<file path="config.mk">
export PLATFORM = ihp-sg13g2
export DESIGN_NAME = counting
export DESIGN_NICKNAME = d
export VERILOG_FILES = /design/src/rtl/counting.sv
export SDC_FILE = /design/constraint.sdc
export NUM_CORES = 1
export LEC_CHECK = 0
export ABC_AREA = 0
export BUFFER_PORTS_ARGS = -buffer_cell sg13g2_buf_1
export CORE_AREA = 22 22 85 88
export CTS_CLUSTER_DIAMETER = 100
export CTS_CLUSTER_SIZE = 8
export DETAILED_ROUTE_END_ITERATION = 8
export DIE_AREA = 0 0 107 110
export GPL_ROUTABILITY_DRIVEN = 0
export SYNTH_ARGS = -nofsm -noshare
export SYNTH_HDL_FRONTEND = slang
export SYNTH_SLANG_ARGS = --single-unit
</file>
<file path="constraint.sdc">
create_clock -name clk -period 1.2 [get_ports clk]
set_input_delay 0.24 -clock clk [delete_from_list [all_inputs] [get_ports clk]]
set_output_delay 0.24 -clock clk [all_outputs]
set_load 0.005 [all_outputs]
</file>
<file path="src/rtl/counting.sv">
// -----------------------------------------------------------------------------
// counting
//   Moore FSM that detects runs of the form 1+ 2+ 3+ on a 2-bit symbol stream
//   (one symbol per clock), plus a saturating tally of completed patterns.
//
// Ports
//   clk        : system clock, all state changes on the rising edge
//   rst_n      : asynchronous active-low reset (clears state and counter)
//   num        : input symbol 0..3, sampled every rising edge
//   ans        : high while the FSM sits in S123 (trailing run of 3s)
//   match_cnt  : completed patterns since reset, holds at all-ones
// -----------------------------------------------------------------------------
module counting #(
  parameter int CNT_W = 8
) (
  input  logic             clk,
  input  logic             rst_n,
  input  logic [1:0]       num,
  output logic             ans,
  output logic [CNT_W-1:0] match_cnt
);

  typedef enum logic [1:0] {
    IDLE = 2'd0,
    S1   = 2'd1,
    S12  = 2'd2,
    S123 = 2'd3
  } state_t;

  localparam logic [CNT_W-1:0] CNT_MAX = {CNT_W{1'b1}};
  localparam logic [CNT_W-1:0] CNT_ONE = CNT_W'(1);

  state_t           state_r;
  state_t           state_next_s;
  logic [CNT_W-1:0] cnt_r;
  logic             complete_s;

  // State register
  always_ff @(posedge clk or negedge rst_n) begin
    if (!rst_n) begin
      state_r <= IDLE;
    end else begin
      state_r <= state_next_s;
    end
  end

  // Next-state decode on the sampled symbol
  always_comb begin
    state_next_s = IDLE;
    case (num)
      2'd0: state_next_s = IDLE;
      2'd1: state_next_s = S1;   // a 1 always (re)starts a pattern
      2'd2: begin
        if ((state_r == S1) || (state_r == S12)) begin
          state_next_s = S12;
        end else begin
          state_next_s = IDLE;
        end
      end
      2'd3: begin
        if ((state_r == S12) || (state_r == S123)) begin
          state_next_s = S123;
        end else begin
          state_next_s = IDLE;
        end
      end
      default: state_next_s = IDLE;
    endcase
  end

  // A pattern completes only on the S12 -> S123 step, not on every 3
  always_comb begin
    complete_s = 1'b0;
    if ((state_r == S12) && (num == 2'd3)) begin
      complete_s = 1'b1;
    end else begin
      complete_s = 1'b0;
    end
  end

  // Saturating completed-pattern counter
  always_ff @(posedge clk or negedge rst_n) begin
    if (!rst_n) begin
      cnt_r <= '0;
    end else if (complete_s && (cnt_r != CNT_MAX)) begin
      cnt_r <= cnt_r + CNT_ONE;
    end
  end

  // Moore output straight from the state register, so it cannot glitch
  always_comb begin
    ans       = (state_r == S123);
    match_cnt = cnt_r;
  end

endmodule

</file>
Word level (Yosys, flattened, before mapping) --
Cells that the tools add are included. Widths: inputs -> output; s select.
Storage, ports and cells: bits in registers 10, memories kept 0, memory bits (writable) 0, memory bits (read-only) 0, output and inout port bits 9, word-level logic and storage cells 19, latch bits 0, input port bits 4
Operators by class: shifts and indexed selects 0, multiplexer cells 4, equality and inequality tests 7, reductions and logical operators 5, multiply operators 0, add/subtract/negate cells 1, div/mod/pow operators 0, bitwise gates (word level) 0, magnitude comparators 0
Operator list (number):
- $add 8x1->8 const B | 1
- $eq 2x2->1 const B | 4
- $ne 8x8->1 const B | 1
- $pmux 2 s4 | 1
- $eq 2x1->1 const B | 2
- $mux 2 | 2
- $logic_and 1x1->1 | 2
- $logic_not 2->1 | 1
- $logic_or 1x1->1 | 2
- $mux 1 | 1

Depth between registers and ports, before layout --
Gate-level depths: netlist of run 1.
word-level depth 4, depth in mapped cells 4, depth with buffers taken out 4

Least setup slack after synthesis of run 1 --
OpenSTA, ideal clock, no wires.
kind register -> register, from register cnt_r[2] (netlist: match_cnt[2]), to register cnt_r[5] (netlist: match_cnt[5]), slack 0.294 ns, data required time 1.078 ns, library setup time 0.122 ns, data arrival time 0.784 ns, path buffers 0, cell stages (with the launch flop) 5, clock period less this slack 0.906 ns, cell sequence dfrbpq_1 and3_1 and3_2 and3_1 mux2_1
On the way: longest elaborated chain between the ends 2, elaborated cells between the ends (all ways) 3, classes of those cells add/sub (1); eq/ne (1); reduce/logical (1)
Ends and longest elaborated chain:
- from (decl) | RTL line 35 | logic [CNT_W-1:0] cnt_r;
- from (signal assigned) | RTL line 86 | cnt_r <= cnt_r + CNT_ONE;
- branches (longest 2 deep; another with $add 8x1->8)
Several ways; the timed one is not identified. A chain may end at the register's enable or synchronous reset.

Final worst setup path of run 1 --
Ends and elaborated chain as after synthesis.

==> metrics.md, run 1 <==
| Metric | Value |
|---|---|
| Logic depth of the worst register-to-register path | 4 |
| Number of distinct library cells after synthesis | 17 |
| Number of clock sinks | 10 |
| Cell taking the most area after synthesis | sg13g2_dfrbpq_1 |
| Total number of vias | 365 |
| Crit path max fanout | 6 |
| DRC violations left | 0 |
| Final number of setup-violating endpoints | 0 |
| Routed wire length per instance | 21.68 um |
| Status | completed |
| Final hold violation count | 0 |
| Post-CTS setup repair buffer count | 0 |
| Initial core utilization | 0.2232 |
| Warnings from Yosys | 1 |
| Syn Inst Count | 50 |
| Total standard cell area after synthesis | 901.8 sq um |
| Pin count of the biggest net entering global routing | 8 |
| Syn avg cell area | 18.04 sq um |
| Height of the die | 110 um |
| Startpoint-to-endpoint class of the critical path | reg2reg |
| Final Skew | 0.002628 ns |
| Flip-flop and latch count after synthesis | 10 |
| Non-filler instance count after layout | 66 |
| Total power draw | 0.0006774 W |
| # hold bufs at CTS | 0 |
| Aggregate global routing overflow | 0 |
| Placeable core region | 4041 sq um |
| Time the final worst path needs with I/O delays and setup | 0.9593 ns |
| Maximum operating frequency | 1.042 GHz |
| Number of global-route vias before repair | 388 |
| Number of DRC markers in iteration 0 | 29 |
| Die width | 107 um |
| Proportion of synthesized chip area in sequential cells | 0.5433 |
| Buffers added on ports | 12 |
| Number of inserted filler cells in the final layout | 297 |
| Number of tapcells | 0 |
| Synth top area share | 0.5433 |
| Core Util, Final | 0.2533 |
| Clock H-tree levels | 1 |
| Number of nets in the synthesized netlist | 54 |
| Worst vdd ir | 4.075 mV |
| Placement row count | 17 |
| Critical path data required time | 1.24 ns |
| Slowest stage delay, CP | 0.23 ns |
| Setup slack on the worst flop-to-flop path | 0.24 ns |
| Antenna-violating nets left | 0 |
| Sort of element at the end of the critical path | flop |
| Critical path, cell by cell | and3_1 > and3_2 > and3_1 > mux2_1 |
| Type of the tightest min-delay check | in2reg |
| Clk Latency, worst-skew pair | 0.15 ns |
| Worst Path Arrival | 1.00 ns |
| Cell with the biggest individual delay on the critical path | sg13g2_dfrbpq_1 |
| I/O pin count | 13 |
| Register area | 489.9 sq um |
| Total power density per cell area | 662.0 nW/um^2 |
| Total count of max-transition violations in the final report | 0 |
| # diodes | 0 |
| Share of post-route cells with drive strength above 1 | 0.1061 |
| Leakage power total | 188.6 nW |
| TNS Setup | 0 ns |
| Most frequent cell on the critical path | sg13g2_and3_1 |
| Worst hold path depth | 2 |
| Number of max-fanout violations in the final report | 0 |
| Post-cts sizing count | 0 |
| Hold slack final | 0.2526 ns |
| TritonCTS clock tree | done |
| Period utilisation layout | 0.7995 |
| WL final | 1.431 mm |
| Clock buffer count from CTS | 3 |
| Element type at the critical path start | flop |
| Total GRT Usage | 0.01851 |
| Clock root cell | sg13g2_buf_2 |
| Area added between synthesis and finish | 13.48% |
| Area occupied by multi-input gates | 401.0 sq um |
| Startpoint of the worst-slack reg-to-reg timing path | match_cnt[2] |
| Count of max-cap constraint violations | 0 |
| RSZ-0062 raised after global routing | false |
| Startpoint of the worst setup timing path | match_cnt[2] |
| Worst slew margin relative to its limit | 0.9277 |
| Leading post-synthesis cells by cell area | sg13g2_dfrbpq_1 (54%), sg13g2_and2_1 (5.0%), sg13g2_mux2_2 (4.4%) |
| Ratio of routed vias to standard cells | 5.530 |
| First-pass GRT wire length | 2.246 mm |
| Clock slew at reported path FFs | 0.05 ns |
| Nets | 72 |
| Initial antenna violation count | 0 |
| Total Die Area | 11770 sq um |
| Worst r2r dst | match_cnt[5] |
| Worst Setup EP | match_cnt[5] |
| Inst Count DP | 63 |
| Number of search-and-repair iterations in the first detailed-routing pass | 2 |
| Least-Margin Pin Slew | 0.1814 ns |
| Dpl hpwl | 1.178 mm |
| Max Buffers Root-to-Sink | 2 |
-- flip-flops by register name, indices dropped and copies added, names as in the netlist --
name and flops:
match_cnt 8, state_r 2
-- layout by cell type, fill, tap and decap left out, types with 3 or more instances in the layout --
master            n
sg13g2_a21oi_1    4
sg13g2_o21ai_1    3
sg13g2_dfrbpq_1  10
sg13g2_nor2_1     4
sg13g2_and3_1     3
sg13g2_nand2_1    4
sg13g2_buf_2      3
sg13g2_buf_1     13
sg13g2_nand3_1    4
sg13g2_and2_1     5
-- synth_stat cells --
library cell,instances
sg13g2_a21oi_1,4
sg13g2_and2_1,5
sg13g2_and3_1,3
sg13g2_and3_2,1
sg13g2_and4_1,1
sg13g2_dfrbpq_1,10
sg13g2_inv_1,2
sg13g2_mux2_1,2
sg13g2_mux2_2,2
sg13g2_nand2_1,4
sg13g2_nand2b_1,2
sg13g2_nand3_1,4
sg13g2_nand4_1,1
sg13g2_nor2_1,4
sg13g2_nor2b_2,1
sg13g2_o21ai_1,3
sg13g2_xnor2_1,1
-- per-layer routing --
metal | wire [um] | share of wire | vias to the layer above | track usage
Metal1 | - | - | 213 | -
Metal2 | 675 | 0.47 | 152 | 0.03717
Metal3 | 755 | 0.53 | 0 | 0.03662
Metal4 | 0 | 0 | 0 | 0
Metal5 | 0 | 0 | - | 0
-- kinds of logic after synthesis --
| group | Yosys count | synth area share |
|---|---|---|
| compound gates | 7 | 0.07042 |
| mux | 4 | 0.08451 |
| xor+xnor | 1 | 0.01610 |
| simple gates | 26 | 0.2736 |
| buf+inv | 2 | 0.01207 |
| flops | 10 | 0.5433 |
-- power breakdown --
part,switching (W),internal [W]
clock network,0.0000578,0.0000495
logic,0.0000268,0.0000280
registers,0.0000224,0.000493
total,0.000107,0.000570
-- layout make-up --
class / instances / area share
Clock buffer: 3 / 0.02660
Sequential cell: 10 / 0.4787
Multi-Input combinational cell: 38 / 0.3918
Timing Repair Buffer: 13 / 0.09220
Inverter: 2 / 0.01064
-- critical path, delay by kind of cell, from the launching register on --
kind	cells	cell delay [ns]
simple gates	3	0.46
flops	1	0.23
mux	1	0.15
-- worst min path at each step --
stage / startpoint / end
floorplan: match_cnt[0] / match_cnt[0]
global placement: match_cnt[0] / match_cnt[0]
detailed placement: match_cnt[0] / match_cnt[0]
CTS: num[0] / state_r[0]
global route: num[1] / state_r[1]
finish: num[0] / state_r[0]
-- through the flow --
stage          worst slack, ns  instance area (sq um)
3_3_place_gp            0.1914                  996.1
3_5_place_dp            0.1727                  996.1
6_report                0.2407                   1023
2_1_floorplan           0.2936                  901.8
4_1_cts                 0.2284                   1023
5_1_grt                 0.1715                   1023
Power figures use the tool's default switching activity.
==> run 2, diff against run 1 <==
==> constraint.sdc (replaced) <==
create_clock -name clk -period 0.8 [get_ports clk]
set_input_delay 0.16 -clock clk [delete_from_list [all_inputs] [get_ports clk]]
set_output_delay 0.16 -clock clk [all_outputs]
set_load 0.005 [all_outputs]
==> run 2 against run 1 <==
The run now ends with negative setup slack unresolved. Sequential power grew 48%. Die area is the same. Clock-buffer cell count increased by 1. Global-route usage rose by 0.35 points. Combinational power rose to 2.6 times the previous value. Routed wire length is 23% higher. Non-clock buffer count grew 21. Utilization up 4.8 points. Register-to-register slack worse by 0.29 ns. Via count rose by 23%. Largest cell class unchanged.
==> metrics.md, run 2 (same netlist as run 1, synthesis figures left out) <==
| Metric | Value |
|---|---|
| I/O pin count | 13 |
| Leakage power total | 178.5 nW |
| Max Buffers Root-to-Sink | 2 |
| TritonCTS clock tree | done |
| Dpl hpwl | 1.459 mm |
| Type of the tightest min-delay check | in2async |
| Total power draw | 0.001095 W |
| Buffers added on ports | 12 |
| Nets | 93 |
| Logic depth of the worst register-to-register path | 4 |
| Worst slew margin relative to its limit | 0.9470 |
| Number of search-and-repair iterations in the first detailed-routing pass | 2 |
| Area added between synthesis and finish | 35.01% |
| Total number of vias | 448 |
| Initial antenna violation count | 0 |
| Worst Path Arrival | 0.90 ns |
| Number of DRC markers in iteration 0 | 14 |
| Most common cell after layout, fill and taps aside | sg13g2_buf_1 |
| Clock slew at reported path FFs | 0.06 ns |
| RSZ-0062 raised after global routing | true |
| Clock root cell | sg13g2_buf_2 |
| Worst vdd ir | 4.656 mV |
| Final number of setup-violating endpoints | 5 |
| Status | finished with violations |
| Most frequent cells in the layout | sg13g2_buf_1 (28), sg13g2_buf_2 (10), sg13g2_dfrbpq_2 (6) |
| Aggregate global routing overflow | 0 |
| First-pass GRT wire length | 2.714 mm |
| Maximum operating frequency | 1.175 GHz |
| Routed wire length per instance | 20.00 um |
| Clock H-tree levels | 1 |
| Time the final worst path needs with I/O delays and setup | 0.8512 ns |
| Startpoint of the worst-slack reg-to-reg timing path | match_cnt[0] |
| Non-filler instance count after layout | 88 |
| # diodes | 0 |
| Number of clock sinks | 10 |
| Worst r2r dst | match_cnt[5] |
| Pin count of the biggest net entering global routing | 9 |
| Crit path max fanout | 3 |
| Startpoint-to-endpoint class of the critical path | reg2reg |
| Placeable core region | 4041 sq um |
| # hold bufs at CTS | 0 |
| Ratio of routed vias to standard cells | 5.091 |
| Failing checks | negative setup slack |
| Total Die Area | 11770 sq um |
| Number of inserted filler cells in the final layout | 289 |
| Total GRT Usage | 0.02201 |
| Max reg flops | 8 |
| Number of global-route vias before repair | 446 |
| Clk Latency, worst-skew pair | 0.16 ns |
| Inst Count DP | 80 |
| Placement row count | 17 |
| Number of max-fanout violations in the final report | 0 |
| Die width | 107 um |
| Critical path data required time | 0.85 ns |
| Final Skew | 0.005033 ns |
| Final hold violation count | 0 |
| Total power density per cell area | 899.6 nW/um^2 |
| Share of post-route cells with drive strength above 1 | 0.2614 |
| Height of the die | 110 um |
| Count of max-cap constraint violations | 0 |
| DRC violations left | 0 |
| Least-Margin Pin Slew | 0.1329 ns |
| WL final | 1.760 mm |
| Final critical-path setup slack | -0.05120 ns |
| Initial core utilization | 0.2232 |
| Clock buffer count from CTS | 3 |
| Setup slack on the worst flop-to-flop path | -0.05 ns |
| Period utilisation layout | 1.064 |
| Number of tapcells | 0 |
| Sort of element at the end of the critical path | flop |
| Total count of max-transition violations in the final report | 0 |
| Antenna-violating nets left | 0 |
| Element type at the critical path start | flop |
-- run 2: cell count changes in the layout (fill, tap and decap cells not counted) --
cell,delta
sg13g2_a21oi_1,-1
sg13g2_a21oi_2,+1
sg13g2_and2_1,-1
sg13g2_and2_2,+1
sg13g2_buf_1,+15
sg13g2_buf_2,+7
sg13g2_dfrbpq_1,-6
sg13g2_dfrbpq_2,+6
sg13g2_nor2_1,-1
sg13g2_nor2_2,+1
-- run 2: layout make-up --
cell class | instances | area [sq um] | area share
Inverter | 2 | 10.89 | 0.008942
Timing Repair Buffer | 34 | 259.5 | 0.2131
Clock buffer | 4 | 34.47 | 0.02832
Multi-Input combinational cell | 38 | 411.9 | 0.3383
Sequential cell | 10 | 500.8 | 0.4113
-- run 2: metal layers --
metal   GRT usage  part of all wire  wire (um)
Metal2    0.04779              0.51        896
Metal3    0.04076              0.49        863
Metal4          0                 0          0
Metal5          0                 0          0
-- run 2: repair_timing --
item	4_1_cts	5_1_grt
gates cloned	0	0
endpoints found under the setup margin	5	11
pin swaps	4	6
setup buffers	1	3
resized for setup	0	10
-- run 2: worst max path at each step --
stage	end	slack, ns	start	depth (start not counted)
global route	match_cnt[3]	-0.09	match_cnt[0]	5
finish	match_cnt[5]	-0.05	match_cnt[0]	4
global placement	match_cnt[5]	-0.10	num[0]	5
CTS	match_cnt[5]	-0.07	match_cnt[0]	4
floorplan	match_cnt[5]	-0.07	match_cnt[2]	4
detailed placement	match_cnt[5]	-0.13	num[0]	5
-- run 2: through the flow --
step	cell area (sq um)	util	hold WS (ns)	setup TNS, ns	worst slack [ns]
5_1_grt	1217	0.3013	0.1949	-0.4683	-0.08977
3_5_place_dp	1130	0.2797	0.3283	-0.5636	-0.1299
3_3_place_gp	1130	0.2797	0.3109	-0.4452	-0.1028
6_report	1217	0.3013	0.2015	-0.1663	-0.05120
2_1_floorplan	909.0	-	0.2465	-0.08647	-0.06706
4_1_cts	1172	0.2901	0.1993	-0.2183	-0.07340
-- run 2: power by group --
part | total [W] | internal [W] | switching, W
Clock | 0.000192 | 0.0000885 | 0.000103
Sequential | 0.000762 | 0.000749 | 0.0000135
Combinational | 0.000141 | 0.0000676 | 0.0000738
-- run 2: critical path, cell delays in order (launching register included) --
cell and delay (ns):
sg13g2_dfrbpq_2 0.19, sg13g2_and3_1 0.14, sg13g2_and3_2 0.15, sg13g2_and3_1 0.12
sg13g2_mux2_1 0.15
==> run 3, diff against run 2 <==
--- a/config.mk
+++ b/config.mk
@@ -13,6 +13,7 @@
 export DETAILED_ROUTE_END_ITERATION = 8
 export DIE_AREA = 0 0 107 110
 export GPL_ROUTABILITY_DRIVEN = 0
+export PLACE_DENSITY_LB_ADDON = 0.15
 export SYNTH_ARGS = -nofsm -noshare
 export SYNTH_HDL_FRONTEND = slang
 export SYNTH_SLANG_ARGS = --single-unit
==> run 3 against run 2 <==
The run still ends with negative setup slack unresolved. Die area is the same. Cell count is the same. Combinational power hardly changed. Clock-buffer cell count stayed put. First-iteration DRC count rose by 120%. Routed wire length rose by 3.0%. Largest cell class unchanged. Largest power group unchanged. Highest routed layer is now Metal4.
==> metrics.md, run 3 (same netlist as run 1, synthesis figures left out) <==
| Metric | Value |
|---|---|
| # diodes | 0 |
| Most frequent cells in the layout | sg13g2_buf_1 (30), sg13g2_buf_2 (6), sg13g2_dfrbpq_2 (5), sg13g2_dfrbpq_1 (5) |
| WL final | 1.813 mm |
| Clock slew at reported path FFs | 0.06 ns |
| DRC violations left | 0 |
| Dpl hpwl | 1.488 mm |
| RSZ-0062 raised after global routing | true |
| Initial antenna violation count | 0 |
| First-pass GRT wire length | 2.887 mm |
| Maximum operating frequency | 1.120 GHz |
| Element type at the critical path start | flop |
| TritonCTS clock tree | done |
| Switching part of the total power | 0.1764 |
| Worst r2r dst | match_cnt[5] |
| Initial core utilization | 0.2232 |
| Clock root cell | sg13g2_buf_2 |
| Max Buffers Root-to-Sink | 2 |
| Leakage power total | 177.5 nW |
| Startpoint of the worst-slack reg-to-reg timing path | match_cnt[0] |
| Time the final worst path needs with I/O delays and setup | 0.8932 ns |
| Most common cell after layout, fill and taps aside | sg13g2_buf_1 |
| I/O pin count | 13 |
| Share of post-route cells with drive strength above 1 | 0.2386 |
| Clk Latency, worst-skew pair | 0.16 ns |
| Number of search-and-repair iterations in the first detailed-routing pass | 3 |
| Total Die Area | 11770 sq um |
| Count of max-cap constraint violations | 0 |
| Least-Margin Pin Slew | 0.1828 ns |
| Number of DRC markers in iteration 0 | 31 |
| Number of clock sinks | 10 |
| Relative contribution of the clock network to total power | 0.177 |
| Ratio of routed vias to standard cells | 5.045 |
| P_sw | 0.0001939 W |
| Final critical-path setup slack | -0.09315 ns |
| Number of global-route vias before repair | 475 |
| Seq pwr share | 0.692 |
| Worst Path Arrival | 0.94 ns |
| Worst slew margin relative to its limit | 0.9271 |
| Final hold violation count | 0 |
| Nets | 93 |
| Total GRT Usage | 0.02327 |
| Total count of max-transition violations in the final report | 0 |
| Height of the die | 110 um |
| Worst vdd ir | 4.164 mV |
| Startpoint of the worst setup timing path | match_cnt[0] |
| Worst Setup EP | match_cnt[5] |
| Final number of setup-violating endpoints | 4 |
| Number of max-fanout violations in the final report | 0 |
| Total power draw | 0.001099 W |
| Routed wire length per instance | 20.60 um |
| Buffers added on ports | 12 |
| Pin count of the biggest net entering global routing | 7 |
| Period utilisation layout | 1.116 |
| Clock H-tree levels | 1 |
| Clock buffer count from CTS | 3 |
| Type of the tightest min-delay check | in2reg |
| Setup slack on the worst flop-to-flop path | -0.09 ns |
| Crit path max fanout | 2 |
| Area added between synthesis and finish | 38.03% |
| Failing checks | negative setup slack |
| Placement row count | 17 |
| Sort of element at the end of the critical path | flop |
| Number of tapcells | 0 |
| Logic depth of the worst register-to-register path | 4 |
| Max reg flops | 8 |
| Total power density per cell area | 883.0 nW/um^2 |
| Total number of vias | 444 |
| Part of the power in combinational logic | 0.131 |
| Aggregate global routing overflow | 0 |
| Startpoint-to-endpoint class of the critical path | reg2reg |
| Pre-CTS worst setup slack | -0.1108 ns |
| Number of inserted filler cells in the final layout | 288 |
| Critical path data required time | 0.85 ns |
| Final Skew | 0.001231 ns |
| Placeable core region | 4041 sq um |
| Status | finished with violations |
| Cell Int Power | 0.0009051 W |
| Antenna-violating nets left | 0 |
| Die width | 107 um |
==> run 3: changes by cell type in the layout (fill, tap and decap cells not counted) <==
cell,delta
sg13g2_dfrbpq_2,-1
sg13g2_buf_8,+2
sg13g2_dfrbpq_1,+1
sg13g2_buf_2,-4
sg13g2_nor2_2,+1
sg13g2_buf_1,+2
sg13g2_nor2_1,-1
==> run 3: how the worst min path moves through the flow <==
stage	endpoint	startpoint	slack (ns)	cells after the start
2_1_floorplan	state_r[1]	num[1]	0.25	1
3_3_place_gp	match_cnt[7]	match_cnt[7]	0.33	2
3_5_place_dp	match_cnt[7]	match_cnt[7]	0.32	2
4_1_cts	state_r[0]	num[0]	0.21	3
5_1_grt	state_r[1]	num[1]	0.21	3
6_report	state_r[0]	num[0]	0.22	3
==> run 3: per-layer routing <==
metal   track usage  routed length, um  vias to the layer above
Metal2      0.05637               1004                      182
Metal4            0                 15                        0
Metal5            0                  0                        -
Metal3      0.03854                793                        2
Metal1            -                  -                      260
==> run 3: layout make-up <==
| cell class | count | area (sq um) | area share |
|---|---|---|---|
| multi-input combinational | 38 | 415.5 | 0.3338 |
| clock buffer | 4 | 34.47 | 0.02770 |
| sequential | 10 | 499.0 | 0.4009 |
| timing repair buffer | 34 | 284.9 | 0.2289 |
| inverter | 2 | 10.89 | 0.008746 |
==> run 3: metrics by stage <==
step	std cells	area [sq um]	util	hold slack (ns)	TNS, ns
5_1_grt	88	1245	0.3080	0.2115	-0.5805
3_5_place_dp	82	1159	0.2869	0.3168	-0.5351
3_3_place_gp	82	1159	0.2869	0.3286	-0.4658
6_report	88	1245	0.3080	0.2170	-0.2139
4_1_cts	87	1205	0.2982	0.2124	-0.1965
2_1_floorplan	50	909.0	-	0.2465	-0.08647
==> run 3: power by group through the flow <==
stage,sequential [W],combinational (W),clock (W)
final,0.000761,0.000144,0.000195
after detailed placement,0.000775,0.000139,0
after CTS,0.000759,0.000144,0.000204
after global routing,0.000761,0.000160,0.000221
after floorplan,0.000789,0.0000380,0
after global placement,0.000772,0.000142,0
==> run 3: worst max-delay path: stages (launching register included) <==
cell,delay (ns)
sg13g2_dfrbpq_2,0.20
sg13g2_and3_1,0.14
sg13g2_and3_2,0.15
sg13g2_and3_1,0.13
sg13g2_mux2_1,0.17
==> run 3: timing repair <==
action / in CTS / in global routing
setup buffers: 1 / 1
pin swaps: 3 / 5
setup endpoints to repair: 8 / 13
resized for setup: 2 / 7
hold buffers: 0 / 0
